`config.mk`:
```
export PLATFORM = asap7
export DESIGN_NAME = rvga_lsu_flat
export DESIGN_NICKNAME = d
export VERILOG_FILES = /design/src/rtl/rvga_lsu_if.sv /design/src/rtl/rvga_lsu.sv /design/src/flat_wrapper.sv
export SDC_FILE = /design/constraint.sdc
export NUM_CORES = 1
export LEC_CHECK = 0
export BUFFER_PORTS_ARGS = -buffer_cell BUFx2_ASAP7_75t_R
export CAP_MARGIN = 20
export CORE_MARGIN = 1.2
export CORE_UTILIZATION = 52
export CORNER = BC
export CTS_CLUSTER_DIAMETER = 40
export CTS_CLUSTER_SIZE = 12
export DETAILED_ROUTE_END_ITERATION = 7
export GPL_TIMING_DRIVEN = 0
export HOLD_SLACK_MARGIN = 10.0
export PLACE_DENSITY = 0.82
export SKIP_CTS_REPAIR_TIMING = 1
export SYNTH_ARGS = -nofsm -noshare
export SYNTH_HDL_FRONTEND = slang
export SYNTH_SLANG_ARGS = --single-unit
export TNS_END_PERCENT = 5
```
`constraint.sdc`:
```
# times in ps, capacitances in fF
create_clock -name clk_i -period 200 [get_ports clk_i]
set_clock_uncertainty 10 [all_clocks]
set_input_delay 20 -clock clk_i [delete_from_list [all_inputs] [get_ports clk_i]]
set_output_delay 20 -clock clk_i [all_outputs]
set_load 1 [all_outputs]
```
`src/rtl/rvga_lsu_if.sv`:
```
// Load/store unit bus bundle: execute-side op channel, data-memory request and
// response channels, and the writeback result channel. Names are seen from the LSU.
interface rvga_lsu_if #(
    parameter int addr_width_p = 32
);
    logic                    exe_v_i;
    logic                    exe_ready_o;
    logic                    exe_load_i;
    logic                    exe_store_i;
    logic [2:0]              exe_op_i;
    logic [addr_width_p-1:0] exe_addr_i;
    logic [31:0]             exe_wdata_i;

    logic                    mem_v_o;
    logic                    mem_ready_i;
    logic                    mem_we_o;
    logic [addr_width_p-1:0] mem_addr_o;
    logic [3:0]              mem_wmask_o;
    logic [31:0]             mem_wdata_o;
    logic                    mem_resp_v_i;
    logic [31:0]             mem_rdata_i;

    logic                    wb_v_o;
    logic                    wb_ready_i;
    logic [31:0]             wb_data_o;
    logic                    wb_err_o;

    // The LSU side
    modport master (
        input  exe_v_i, exe_load_i, exe_store_i, exe_op_i, exe_addr_i, exe_wdata_i,
        output exe_ready_o,
        output mem_v_o, mem_we_o, mem_addr_o, mem_wmask_o, mem_wdata_o,
        input  mem_ready_i, mem_resp_v_i, mem_rdata_i,
        output wb_v_o, wb_data_o, wb_err_o,
        input  wb_ready_i
    );

    // Execute, memory and writeback as seen from outside the LSU
    modport slave (
        output exe_v_i, exe_load_i, exe_store_i, exe_op_i, exe_addr_i, exe_wdata_i,
        input  exe_ready_o,
        input  mem_v_o, mem_we_o, mem_addr_o, mem_wmask_o, mem_wdata_o,
        output mem_ready_i, mem_resp_v_i, mem_rdata_i,
        input  wb_v_o, wb_data_o, wb_err_o,
        output wb_ready_i
    );
endinterface

```
`src/rtl/rvga_lsu.sv`:
```
// Load/store unit: one op at a time, word-aligned memory requests with byte lanes,
// sign/zero-extended load return, misaligned/illegal ops answered without memory.
module rvga_lsu #(
    parameter int addr_width_p = 32
) (
    input  logic          clk_i,
    input  logic          reset_n_i,
    rvga_lsu_if.master    lsu_io
);
    localparam logic [1:0] IDLE = 2'd0;
    localparam logic [1:0] REQ  = 2'd1;
    localparam logic [1:0] RESP = 2'd2;
    localparam logic [1:0] DONE = 2'd3;

    logic [1:0]              state_q, state_d;
    logic [2:0]              op_q, op_d;
    logic [addr_width_p-1:0] addr_q, addr_d;
    logic [31:0]             wdata_q, wdata_d;
    logic                    store_q, store_d;
    logic [31:0]             data_q, data_d;
    logic                    err_q, err_d;

    logic        op_legal, illegal, misaligned;
    logic [3:0]  lane_mask;
    logic [31:0] lane_wdata, shifted, extracted;

    // Decode the incoming op for legality and alignment before anything is latched
    always_comb begin
        case (lsu_io.exe_op_i)
            3'b000, 3'b001, 3'b010: op_legal = 1'b1;
            3'b100, 3'b101:         op_legal = lsu_io.exe_load_i;
            default:                op_legal = 1'b0;
        endcase
        illegal    = (lsu_io.exe_load_i == lsu_io.exe_store_i) || !op_legal;
        misaligned = ((lsu_io.exe_op_i[1:0] == 2'b01) && lsu_io.exe_addr_i[0]) ||
                     ((lsu_io.exe_op_i[1:0] == 2'b10) && (lsu_io.exe_addr_i[1:0] != 2'b00));
    end

    // Store byte lanes and load extraction from the latched op
    always_comb begin
        case (op_q[1:0])
            2'b00: begin
                lane_mask  = 4'b0001 << addr_q[1:0];
                lane_wdata = {4{wdata_q[7:0]}};
            end
            2'b01: begin
                lane_mask  = addr_q[1] ? 4'b1100 : 4'b0011;
                lane_wdata = {2{wdata_q[15:0]}};
            end
            default: begin
                lane_mask  = 4'b1111;
                lane_wdata = wdata_q;
            end
        endcase
        shifted = lsu_io.mem_rdata_i >> {addr_q[1:0], 3'b000};
        case (op_q)
            3'b000:  extracted = {{24{shifted[7]}}, shifted[7:0]};
            3'b001:  extracted = {{16{shifted[15]}}, shifted[15:0]};
            3'b100:  extracted = {24'd0, shifted[7:0]};
            3'b101:  extracted = {16'd0, shifted[15:0]};
            default: extracted = shifted;
        endcase
    end

    // Next-state logic: accept, request, wait for read data, hold result
    always_comb begin
        state_d = state_q;
        op_d    = op_q;
        addr_d  = addr_q;
        wdata_d = wdata_q;
        store_d = store_q;
        data_d  = data_q;
        err_d   = err_q;
        case (state_q)
            IDLE: if (lsu_io.exe_v_i) begin
                op_d    = lsu_io.exe_op_i;
                addr_d  = lsu_io.exe_addr_i;
                wdata_d = lsu_io.exe_wdata_i;
                store_d = lsu_io.exe_store_i;
                data_d  = 32'd0;
                err_d   = illegal || misaligned;
                state_d = (illegal || misaligned) ? DONE : REQ;
            end
            REQ: if (lsu_io.mem_ready_i) begin
                state_d = store_q ? DONE : RESP;
            end
            RESP: if (lsu_io.mem_resp_v_i) begin
                data_d  = extracted;
                state_d = DONE;
            end
            default: if (lsu_io.wb_ready_i) begin
                state_d = IDLE;
            end
        endcase
    end

    // State and op registers, synchronous active-low reset
    always_ff @(posedge clk_i) begin
        if (!reset_n_i) begin
            state_q <= IDLE;
            op_q    <= 3'd0;
            addr_q  <= '0;
            wdata_q <= 32'd0;
            store_q <= 1'b0;
            data_q  <= 32'd0;
            err_q   <= 1'b0;
        end else begin
            state_q <= state_d;
            op_q    <= op_d;
            addr_q  <= addr_d;
            wdata_q <= wdata_d;
            store_q <= store_d;
            data_q  <= data_d;
            err_q   <= err_d;
        end
    end

    assign lsu_io.exe_ready_o = (state_q == IDLE);
    assign lsu_io.mem_v_o     = (state_q == REQ);
    assign lsu_io.mem_we_o    = lsu_io.mem_v_o && store_q;
    assign lsu_io.mem_addr_o  = {addr_q[addr_width_p-1:2], 2'b00};
    assign lsu_io.mem_wmask_o = store_q ? lane_mask : 4'b0000;
    assign lsu_io.mem_wdata_o = store_q ? lane_wdata : 32'd0;
    assign lsu_io.wb_v_o      = (state_q == DONE);
    assign lsu_io.wb_data_o   = lsu_io.wb_v_o ? data_q : 32'd0;
    assign lsu_io.wb_err_o    = lsu_io.wb_v_o && err_q;
endmodule

```
`src/flat_wrapper.sv`:
```
// flat-port wrapper written by rule: the top's interface ports become plain ports
module rvga_lsu_flat 
#(
    parameter int addr_width_p = 32
)
  (clk_i, reset_n_i, lsu_io_exe_v_i, lsu_io_exe_load_i, lsu_io_exe_store_i, lsu_io_exe_op_i, lsu_io_exe_addr_i, lsu_io_exe_wdata_i, lsu_io_exe_ready_o, lsu_io_mem_v_o, lsu_io_mem_we_o, lsu_io_mem_addr_o, lsu_io_mem_wmask_o, lsu_io_mem_wdata_o, lsu_io_mem_ready_i, lsu_io_mem_resp_v_i, lsu_io_mem_rdata_i, lsu_io_wb_v_o, lsu_io_wb_data_o, lsu_io_wb_err_o, lsu_io_wb_ready_i);
  rvga_lsu_if #(.addr_width_p(addr_width_p)) lsu_io_i ();
  input  logic clk_i;
  input  logic reset_n_i;
  input wire logic [$bits(lsu_io_i.exe_v_i)-1:0] lsu_io_exe_v_i;
  input wire logic [$bits(lsu_io_i.exe_load_i)-1:0] lsu_io_exe_load_i;
  input wire logic [$bits(lsu_io_i.exe_store_i)-1:0] lsu_io_exe_store_i;
  input wire logic [$bits(lsu_io_i.exe_op_i)-1:0] lsu_io_exe_op_i;
  input wire logic [$bits(lsu_io_i.exe_addr_i)-1:0] lsu_io_exe_addr_i;
  input wire logic [$bits(lsu_io_i.exe_wdata_i)-1:0] lsu_io_exe_wdata_i;
  output wire logic [$bits(lsu_io_i.exe_ready_o)-1:0] lsu_io_exe_ready_o;
  output wire logic [$bits(lsu_io_i.mem_v_o)-1:0] lsu_io_mem_v_o;
  output wire logic [$bits(lsu_io_i.mem_we_o)-1:0] lsu_io_mem_we_o;
  output wire logic [$bits(lsu_io_i.mem_addr_o)-1:0] lsu_io_mem_addr_o;
  output wire logic [$bits(lsu_io_i.mem_wmask_o)-1:0] lsu_io_mem_wmask_o;
  output wire logic [$bits(lsu_io_i.mem_wdata_o)-1:0] lsu_io_mem_wdata_o;
  input wire logic [$bits(lsu_io_i.mem_ready_i)-1:0] lsu_io_mem_ready_i;
  input wire logic [$bits(lsu_io_i.mem_resp_v_i)-1:0] lsu_io_mem_resp_v_i;
  input wire logic [$bits(lsu_io_i.mem_rdata_i)-1:0] lsu_io_mem_rdata_i;
  output wire logic [$bits(lsu_io_i.wb_v_o)-1:0] lsu_io_wb_v_o;
  output wire logic [$bits(lsu_io_i.wb_data_o)-1:0] lsu_io_wb_data_o;
  output wire logic [$bits(lsu_io_i.wb_err_o)-1:0] lsu_io_wb_err_o;
  input wire logic [$bits(lsu_io_i.wb_ready_i)-1:0] lsu_io_wb_ready_i;
  assign lsu_io_i.exe_v_i = lsu_io_exe_v_i;
  assign lsu_io_i.exe_load_i = lsu_io_exe_load_i;
  assign lsu_io_i.exe_store_i = lsu_io_exe_store_i;
  assign lsu_io_i.exe_op_i = lsu_io_exe_op_i;
  assign lsu_io_i.exe_addr_i = lsu_io_exe_addr_i;
  assign lsu_io_i.exe_wdata_i = lsu_io_exe_wdata_i;
  assign lsu_io_exe_ready_o = lsu_io_i.exe_ready_o;
  assign lsu_io_mem_v_o = lsu_io_i.mem_v_o;
  assign lsu_io_mem_we_o = lsu_io_i.mem_we_o;
  assign lsu_io_mem_addr_o = lsu_io_i.mem_addr_o;
  assign lsu_io_mem_wmask_o = lsu_io_i.mem_wmask_o;
  assign lsu_io_mem_wdata_o = lsu_io_i.mem_wdata_o;
  assign lsu_io_i.mem_ready_i = lsu_io_mem_ready_i;
  assign lsu_io_i.mem_resp_v_i = lsu_io_mem_resp_v_i;
  assign lsu_io_i.mem_rdata_i = lsu_io_mem_rdata_i;
  assign lsu_io_wb_v_o = lsu_io_i.wb_v_o;
  assign lsu_io_wb_data_o = lsu_io_i.wb_data_o;
  assign lsu_io_wb_err_o = lsu_io_i.wb_err_o;
  assign lsu_io_i.wb_ready_i = lsu_io_wb_ready_i;
  rvga_lsu #(.addr_width_p(addr_width_p)) u_core (.clk_i(clk_i), .reset_n_i(reset_n_i), .lsu_io(lsu_io_i));
endmodule
```
==> results.json, run 1 <==
{
  "wl_per_cell_um": 2.17,
  "die_y_um": 15.0,
  "hold_path_class": "in2reg",
  "yosys.area.top_type_share_pct": 36.4,
  "rrSetupSlack_ps": 1,
  "fill_cells": 687,
  "hold-worst-slack_ps": 0.162,
  "synth_cells": 679,
  "power_mw": 2.41,
  "grt_max_degree": 20,
  "intPower_mw": 1.63,
  "die_area_sq_um": 225,
  "tightestPinTransition_ps": 47.7,
  "area_growth_pct": 47.7,
  "switchingPower_mw": 0.783,
  "critPathSlowestCell": "DFFHQNx1",
  "p_comb_share_pct": 39.2,
  "viasPerCell": 6.89,
  "cellLeakagePower_nw": 79.6,
  "core.rowCount": 46,
  "yosys_warnings": 1,
  "startpoint_type": "flop",
  "max_cap_violations": 0,
  "netlist_area_sq_um": 82.5,
  "finalCritPeriodShare_pct": 116,
  "portBuffers": 207,
  "ant_nets": 0,
  "synth_area_leaders": "DFFHQNx1, OA211x2, AO21x1",
  "die_w_um": 15.0,
  "first_global_vias": 6521,
  "grt_setup_unrepaired": "yes",
  "grt_overflow_total": 0,
  "cp-end-kind": "primary output",
  "drt-initial-drc-count": 165,
  "yosys_register_bits": 103,
  "dr.pass1.iters": 4,
  "stdcell_count": 1216,
  "yosysUniqueCellTypes": 33,
  "drive_gt1_share_pct": 65.0,
  "worstPathRequired_ps": 170,
  "clk_latency_ps": 52,
  "fmax_ghz": 4.32,
  "cts_buffers": 9,
  "switching_share_pct": 32.5,
  "core-area_sq_um": 156,
  "nets": 1226,
  "place.gp.congestion": 0.585,
  "maxSlewHeadroom_pct": 85.1,
  "dpl.cell_count": 979,
  "r2r_cells": 5,
  "p_per_area_mw_per_mm2": 19800,
  "ir_drop_v": 0.00814,
  "setup_violations": 60,
  "wirelength_um": 2640,
  "p_clk_share_pct": 21.5,
  "crit_path_cell_trace": "BUFx3 -> NAND2x2 -> BUFx6f -> NAND2x1 -> OA211x2 -> BUFx3",
  "power_frac_seq_pct": 39.3,
  "finalMaxSlewViolations": 0,
  "yosysSeqAreaShare_pct": 36.4,
  "setup.worst_path.end": "lsu_io_mem_wdata_o[14]",
  "clk_pin_slew_worst_paths_ps": 26,
  "grt_pass1_wl_um": 3270,
  "antenna_cells": 0,
  "clockBufferDepth": 2,
  "r2r-end": "u_core.wdata_q[13]",
  "yosysMostFrequentCell": "OA211x2",
  "synth-main-ff-cell": "DFFHQNx1",
  "min_period_ps": 231,
  "run_status": "finished, violations left",
  "initial_core_util_pct": 53.0,
  "final_util_pct": 78.3,
  "cts-htree-levels": 3,
  "avgSynthCellArea_sq_um": 0.121,
  "pin_count": 212,
  "cts_tree": "built",
  "grtUsageTotal_pct": 11.4,
  "hold_viol_final": 0,
  "critical_path.max_fanout": 8,
  "setup_tns_ps": -972,
  "vias": 8384,
  "rr_startpoint": "u_core.state_q[1]",
  "drc": 0,
  "failed_checks": "negative setup slack",
  "synth-async-reset-ratio_pct": 0,
  "crit_start": "u_core.op_q[1]",
  "synth_top_area_cell": "DFFHQNx1",
  "cts-root-buf": "BUFx4",
  "worst_slack_ps": -31.4,
  "crit_type": "reg2out",
  "synthTopCellsByCount": "OA211x2, DFFHQNx1, BUFx2, INVx1, AO21x1",
  "cts_sinks": 103,
  "path_common_cell": "BUFx3",
  "cp.arrival_ps": 201,
  "place_hpwl_um": 1700,
  "cpPeakStageDelay_ps": 47
}
==> power by group through the flow <==
stage	sequential [mW]	clock [mW]	combinational, mW
3_3_place_gp	0.975	0	0.731
6_report	0.948	0.519	0.944
5_1_grt	0.952	0.537	0.973
4_1_cts	0.945	0.518	0.737
3_5_place_dp	0.976	0	0.734
2_1_floorplan	0.968	0	0.567
==> sequential cells by signal (all words and copies together) (netlist names) <==
name / flops
u_core.store_q: 1
u_core.op_q: 3
u_core.data_q: 32
u_core.state_q: 2
u_core.addr_q: 32
u_core.wdata_q: 32
u_core.err_q: 1
==> metrics by stage <==
step / setup slack [ps] / cell area, sq um
floorplan: 4.88 / 82.5
global placement: -5.80 / 100
detailed placement: -6.60 / 100
CTS: -61.4 / 102
global route: -35.9 / 122
finish: -31.4 / 122
==> placed cells by master (no fill, tap or decap), types with 16 or more instances in the layout <==
cell and instances:
NAND2x1 39, INVx1 77, AO21x1 78, NOR2x1 45, AND2x2 28, OA211x2 104, BUFx2 442, DFFHQNx1 102
OR2x2 16, BUFx3 56
==> layer usage <==
metal  wire [um]  track usage, %  part of all wire [%]
M2           839            24.6                    32
M3          1320            20.9                    50
M4           355            5.45                    13
M5           120            4.81                   4.6
M6             0               0                     0
M7             0               0                     0
==> worst min path at each step <==
stage / startpoint / endpoint / slack, ps / cells past startpoint
6_report: lsu_io_mem_rdata_i[31] / u_core.data_q[31] / 0.2 / 4
5_1_grt: lsu_io_exe_wdata_i[19] / u_core.wdata_q[19] / -3 / 4
4_1_cts: lsu_io_exe_addr_i[24] / u_core.addr_q[24] / -26 / 2
2_1_floorplan: lsu_io_mem_rdata_i[31] / u_core.data_q[31] / 16 / 1
3_3_place_gp: lsu_io_mem_rdata_i[31] / u_core.data_q[31] / 32 / 2
3_5_place_dp: lsu_io_mem_rdata_i[31] / u_core.data_q[31] / 32 / 2
==> final cells by class <==
| cell class | instances | area (sq um) | area share, % |
|---|---|---|---|
| Tie cell | 2 | 0.0875 | 0.0718 |
| Clock buffer | 10 | 1.36 | 1.11 |
| Timing Repair Buffer | 430 | 32.2 | 26.4 |
| Multi-Input combinational cell | 401 | 42.3 | 34.7 |
| Buffer | 90 | 8.75 | 7.18 |
| Clock inverter | 6 | 0.700 | 0.574 |
| Tap cell | 92 | 2.68 | 2.20 |
| Inverter | 82 | 3.69 | 3.03 |
| Sequential cell | 103 | 30.0 | 24.7 |
==> cell families (layout without fill, tap and decap cells) <==
logic type             Yosys count  after routing  share of synthesized area, %
AOI/OAI and AO/OA              249            249                          34.0
buffers and inverters          174            618                          13.0
DFF                            103            103                          36.4
other                            1              2                        0.0530
and+or+nand+nor                152            152                          16.6
==> critical path: cells and delay by family, from the launching register on <==
family | cells | cell delay, ps
flip-flops | 1 | 47
AO/OA/AOI/OAI | 1 | 26
buffers and inverters | 3 | 51
AND/OR/NAND/NOR | 2 | 23
Power figures use the tool's default switching activity.
==> run 2: changes to the inputs <==
==> constraint.sdc (replaced) <==
# times in ps, capacitances in fF
create_clock -name clk_i -period 200 [get_ports clk_i]
set_clock_uncertainty 10 [all_clocks]
set_input_delay 40 -clock clk_i [delete_from_list [all_inputs] [get_ports clk_i]]
set_output_delay 40 -clock clk_i [all_outputs]
set_load 1 [all_outputs]
==> run 2 against run 1 <==
  * The run still ends with negative setup slack unresolved
  * Sequential cell count stayed put
  * Hold slack better by 12 ps
  * Cell count is 4.3% lower
  * Critical endpoint is now lsu_io_mem_wdata_o[15]
  * Utilization is 2.3 points lower
  * Sequential power hardly changed
  * Critical path type unchanged
  * Worst setup slack worse by 19 ps
  * Sequential share of layout area is 0.74 points higher
  * First-iteration DRC count is 22% higher
  * Non-clock buffer count is 52 lower
==> results.json, run 2 (synthesis gave the netlist of run 1 again) <==
{
  "clk_latency_ps": 52,
  "ir_drop_v": 0.00797,
  "p_per_area_mw_per_mm2": 20000,
  "area_growth_pct": 43.4,
  "die_y_um": 15.0,
  "cts-htree-levels": 3,
  "fill_cells": 727,
  "failed_checks": "negative setup slack",
  "startpoint_type": "flop",
  "pre_cts_ws_ps": -21.3,
  "dr.pass1.iters": 4,
  "critical_path.max_fanout": 8,
  "wirelength_um": 2460,
  "grt_max_degree": 20,
  "place_hpwl_um": 1700,
  "grt_overflow_total": 0,
  "cp.arrival_ps": 200,
  "cts_buffers": 9,
  "antenna_cells": 0,
  "cts_sinks": 103,
  "finalMaxSlewViolations": 0,
  "drive_gt1_share_pct": 63.3,
  "crit_type": "reg2out",
  "drc": 0,
  "place.gp.congestion": 0.585,
  "worstPathRequired_ps": 150,
  "run_status": "finished, violations left",
  "grt_setup_unrepaired": "yes",
  "drt-initial-drc-count": 202,
  "first_global_vias": 6521,
  "tightestPinTransition_ps": 47.8,
  "cellLeakagePower_nw": 77.7,
  "layout_commonest_cell": "BUFx2",
  "viasPerCell": 6.84,
  "core.rowCount": 46,
  "wl_m3_um": 1200,
  "mostFrequentLayoutCells": "BUFx2, OA211x2, DFFHQNx1",
  "maxSlewHeadroom_pct": 85.0,
  "initial_core_util_pct": 53.0,
  "setup_violations": 83,
  "grt_pass1_wl_um": 3270,
  "dr_wl_m4_um": 328,
  "setup_tns_ps": -2294,
  "clk_pin_slew_worst_paths_ps": 26,
  "cts-root-buf": "BUFx4",
  "die_area_sq_um": 225,
  "drt-m2-wl_um": 812,
  "clockBufferDepth": 2,
  "fmax_ghz": 3.99,
  "cts_tree": "built",
  "min_period_ps": 250,
  "wl_per_cell_um": 2.12,
  "grtUsageTotal_pct": 11.4,
  "pin_count": 212,
  "hold_viol_final": 0,
  "finalCritPeriodShare_pct": 125,
  "worst_slack_ps": -50.4,
  "die_w_um": 15.0,
  "max_cap_violations": 0,
  "core-area_sq_um": 156,
  "portBuffers": 207,
  "reg_top3": "u_core.addr_q x32, u_core.data_q x32, u_core.wdata_q x32",
  "hold_path_class": "in2reg",
  "cp-end-kind": "primary output",
  "nets": 1174,
  "ant_nets": 0,
  "vias": 7964
}
run 2: critical path, cell delays in order (launching register included):
cell and delay [ps]:
DFFHQNx1 47, BUFx3 19, NAND2x2 16, BUFx6f 18, NAND2x1 6, OA211x2 26
BUFx3 14
run 2: worst paths after layout:
kind                                           start                     end  slack, ps  cells after the start
worst min-delay path            lsu_io_exe_addr_i[0]        u_core.addr_q[0]         12                      3
worst min register to register      u_core.data_q[9]        u_core.data_q[9]         39                      2
worst max register to register     u_core.state_q[1]       u_core.data_q[30]         -4                      7
worst max-delay path                  u_core.op_q[1]  lsu_io_mem_wdata_o[15]        -50                      6
run 2: cell type report:
class / count / area [sq um] / area share, %
repair buffers: 378 / 28.7 / 24.3
multi-input cells: 401 / 42.3 / 35.7
tie cells: 2 / 0.0875 / 0.0739
clock buffers: 10 / 1.36 / 1.15
flip-flops and latches: 103 / 30.0 / 25.4
inverters: 82 / 3.72 / 3.14
clock inverters: 6 / 0.700 / 0.591
plain buffers: 90 / 8.78 / 7.42
well taps: 92 / 2.68 / 2.27
run 2: report_power, final:
part	total, mW	switching, mW	internal (mW)
clock network	0.520	0.315	0.206
registers	0.947	0.0553	0.892
logic	0.902	0.395	0.507
run 2: through the flow:
step	power [mW]	cell area [sq um]	utilization (%)	std cells	hold WS [ps]
3_5_place_dp	1.71	100	64.5	979	37.7
6_report	2.37	118	76.0	1164	12.3
3_3_place_gp	1.71	100	64.5	979	37.9
4_1_cts	2.20	102	65.8	995	-5.59
5_1_grt	2.42	118	76.0	1164	10.7
2_1_floorplan	1.54	82.5	-	680	35.2
run 2: layer usage:
layer / vias to the layer above / global-route usage, % / share of wire, %
M1: 3081 / - / -
M4: 138 / 5.45 / 13
M5: 3 / 4.81 / 4.8
M7: - / 0 / 0
M3: 702 / 20.9 / 49
M2: 4040 / 24.6 / 33
M6: 0 / 0 / 0.12
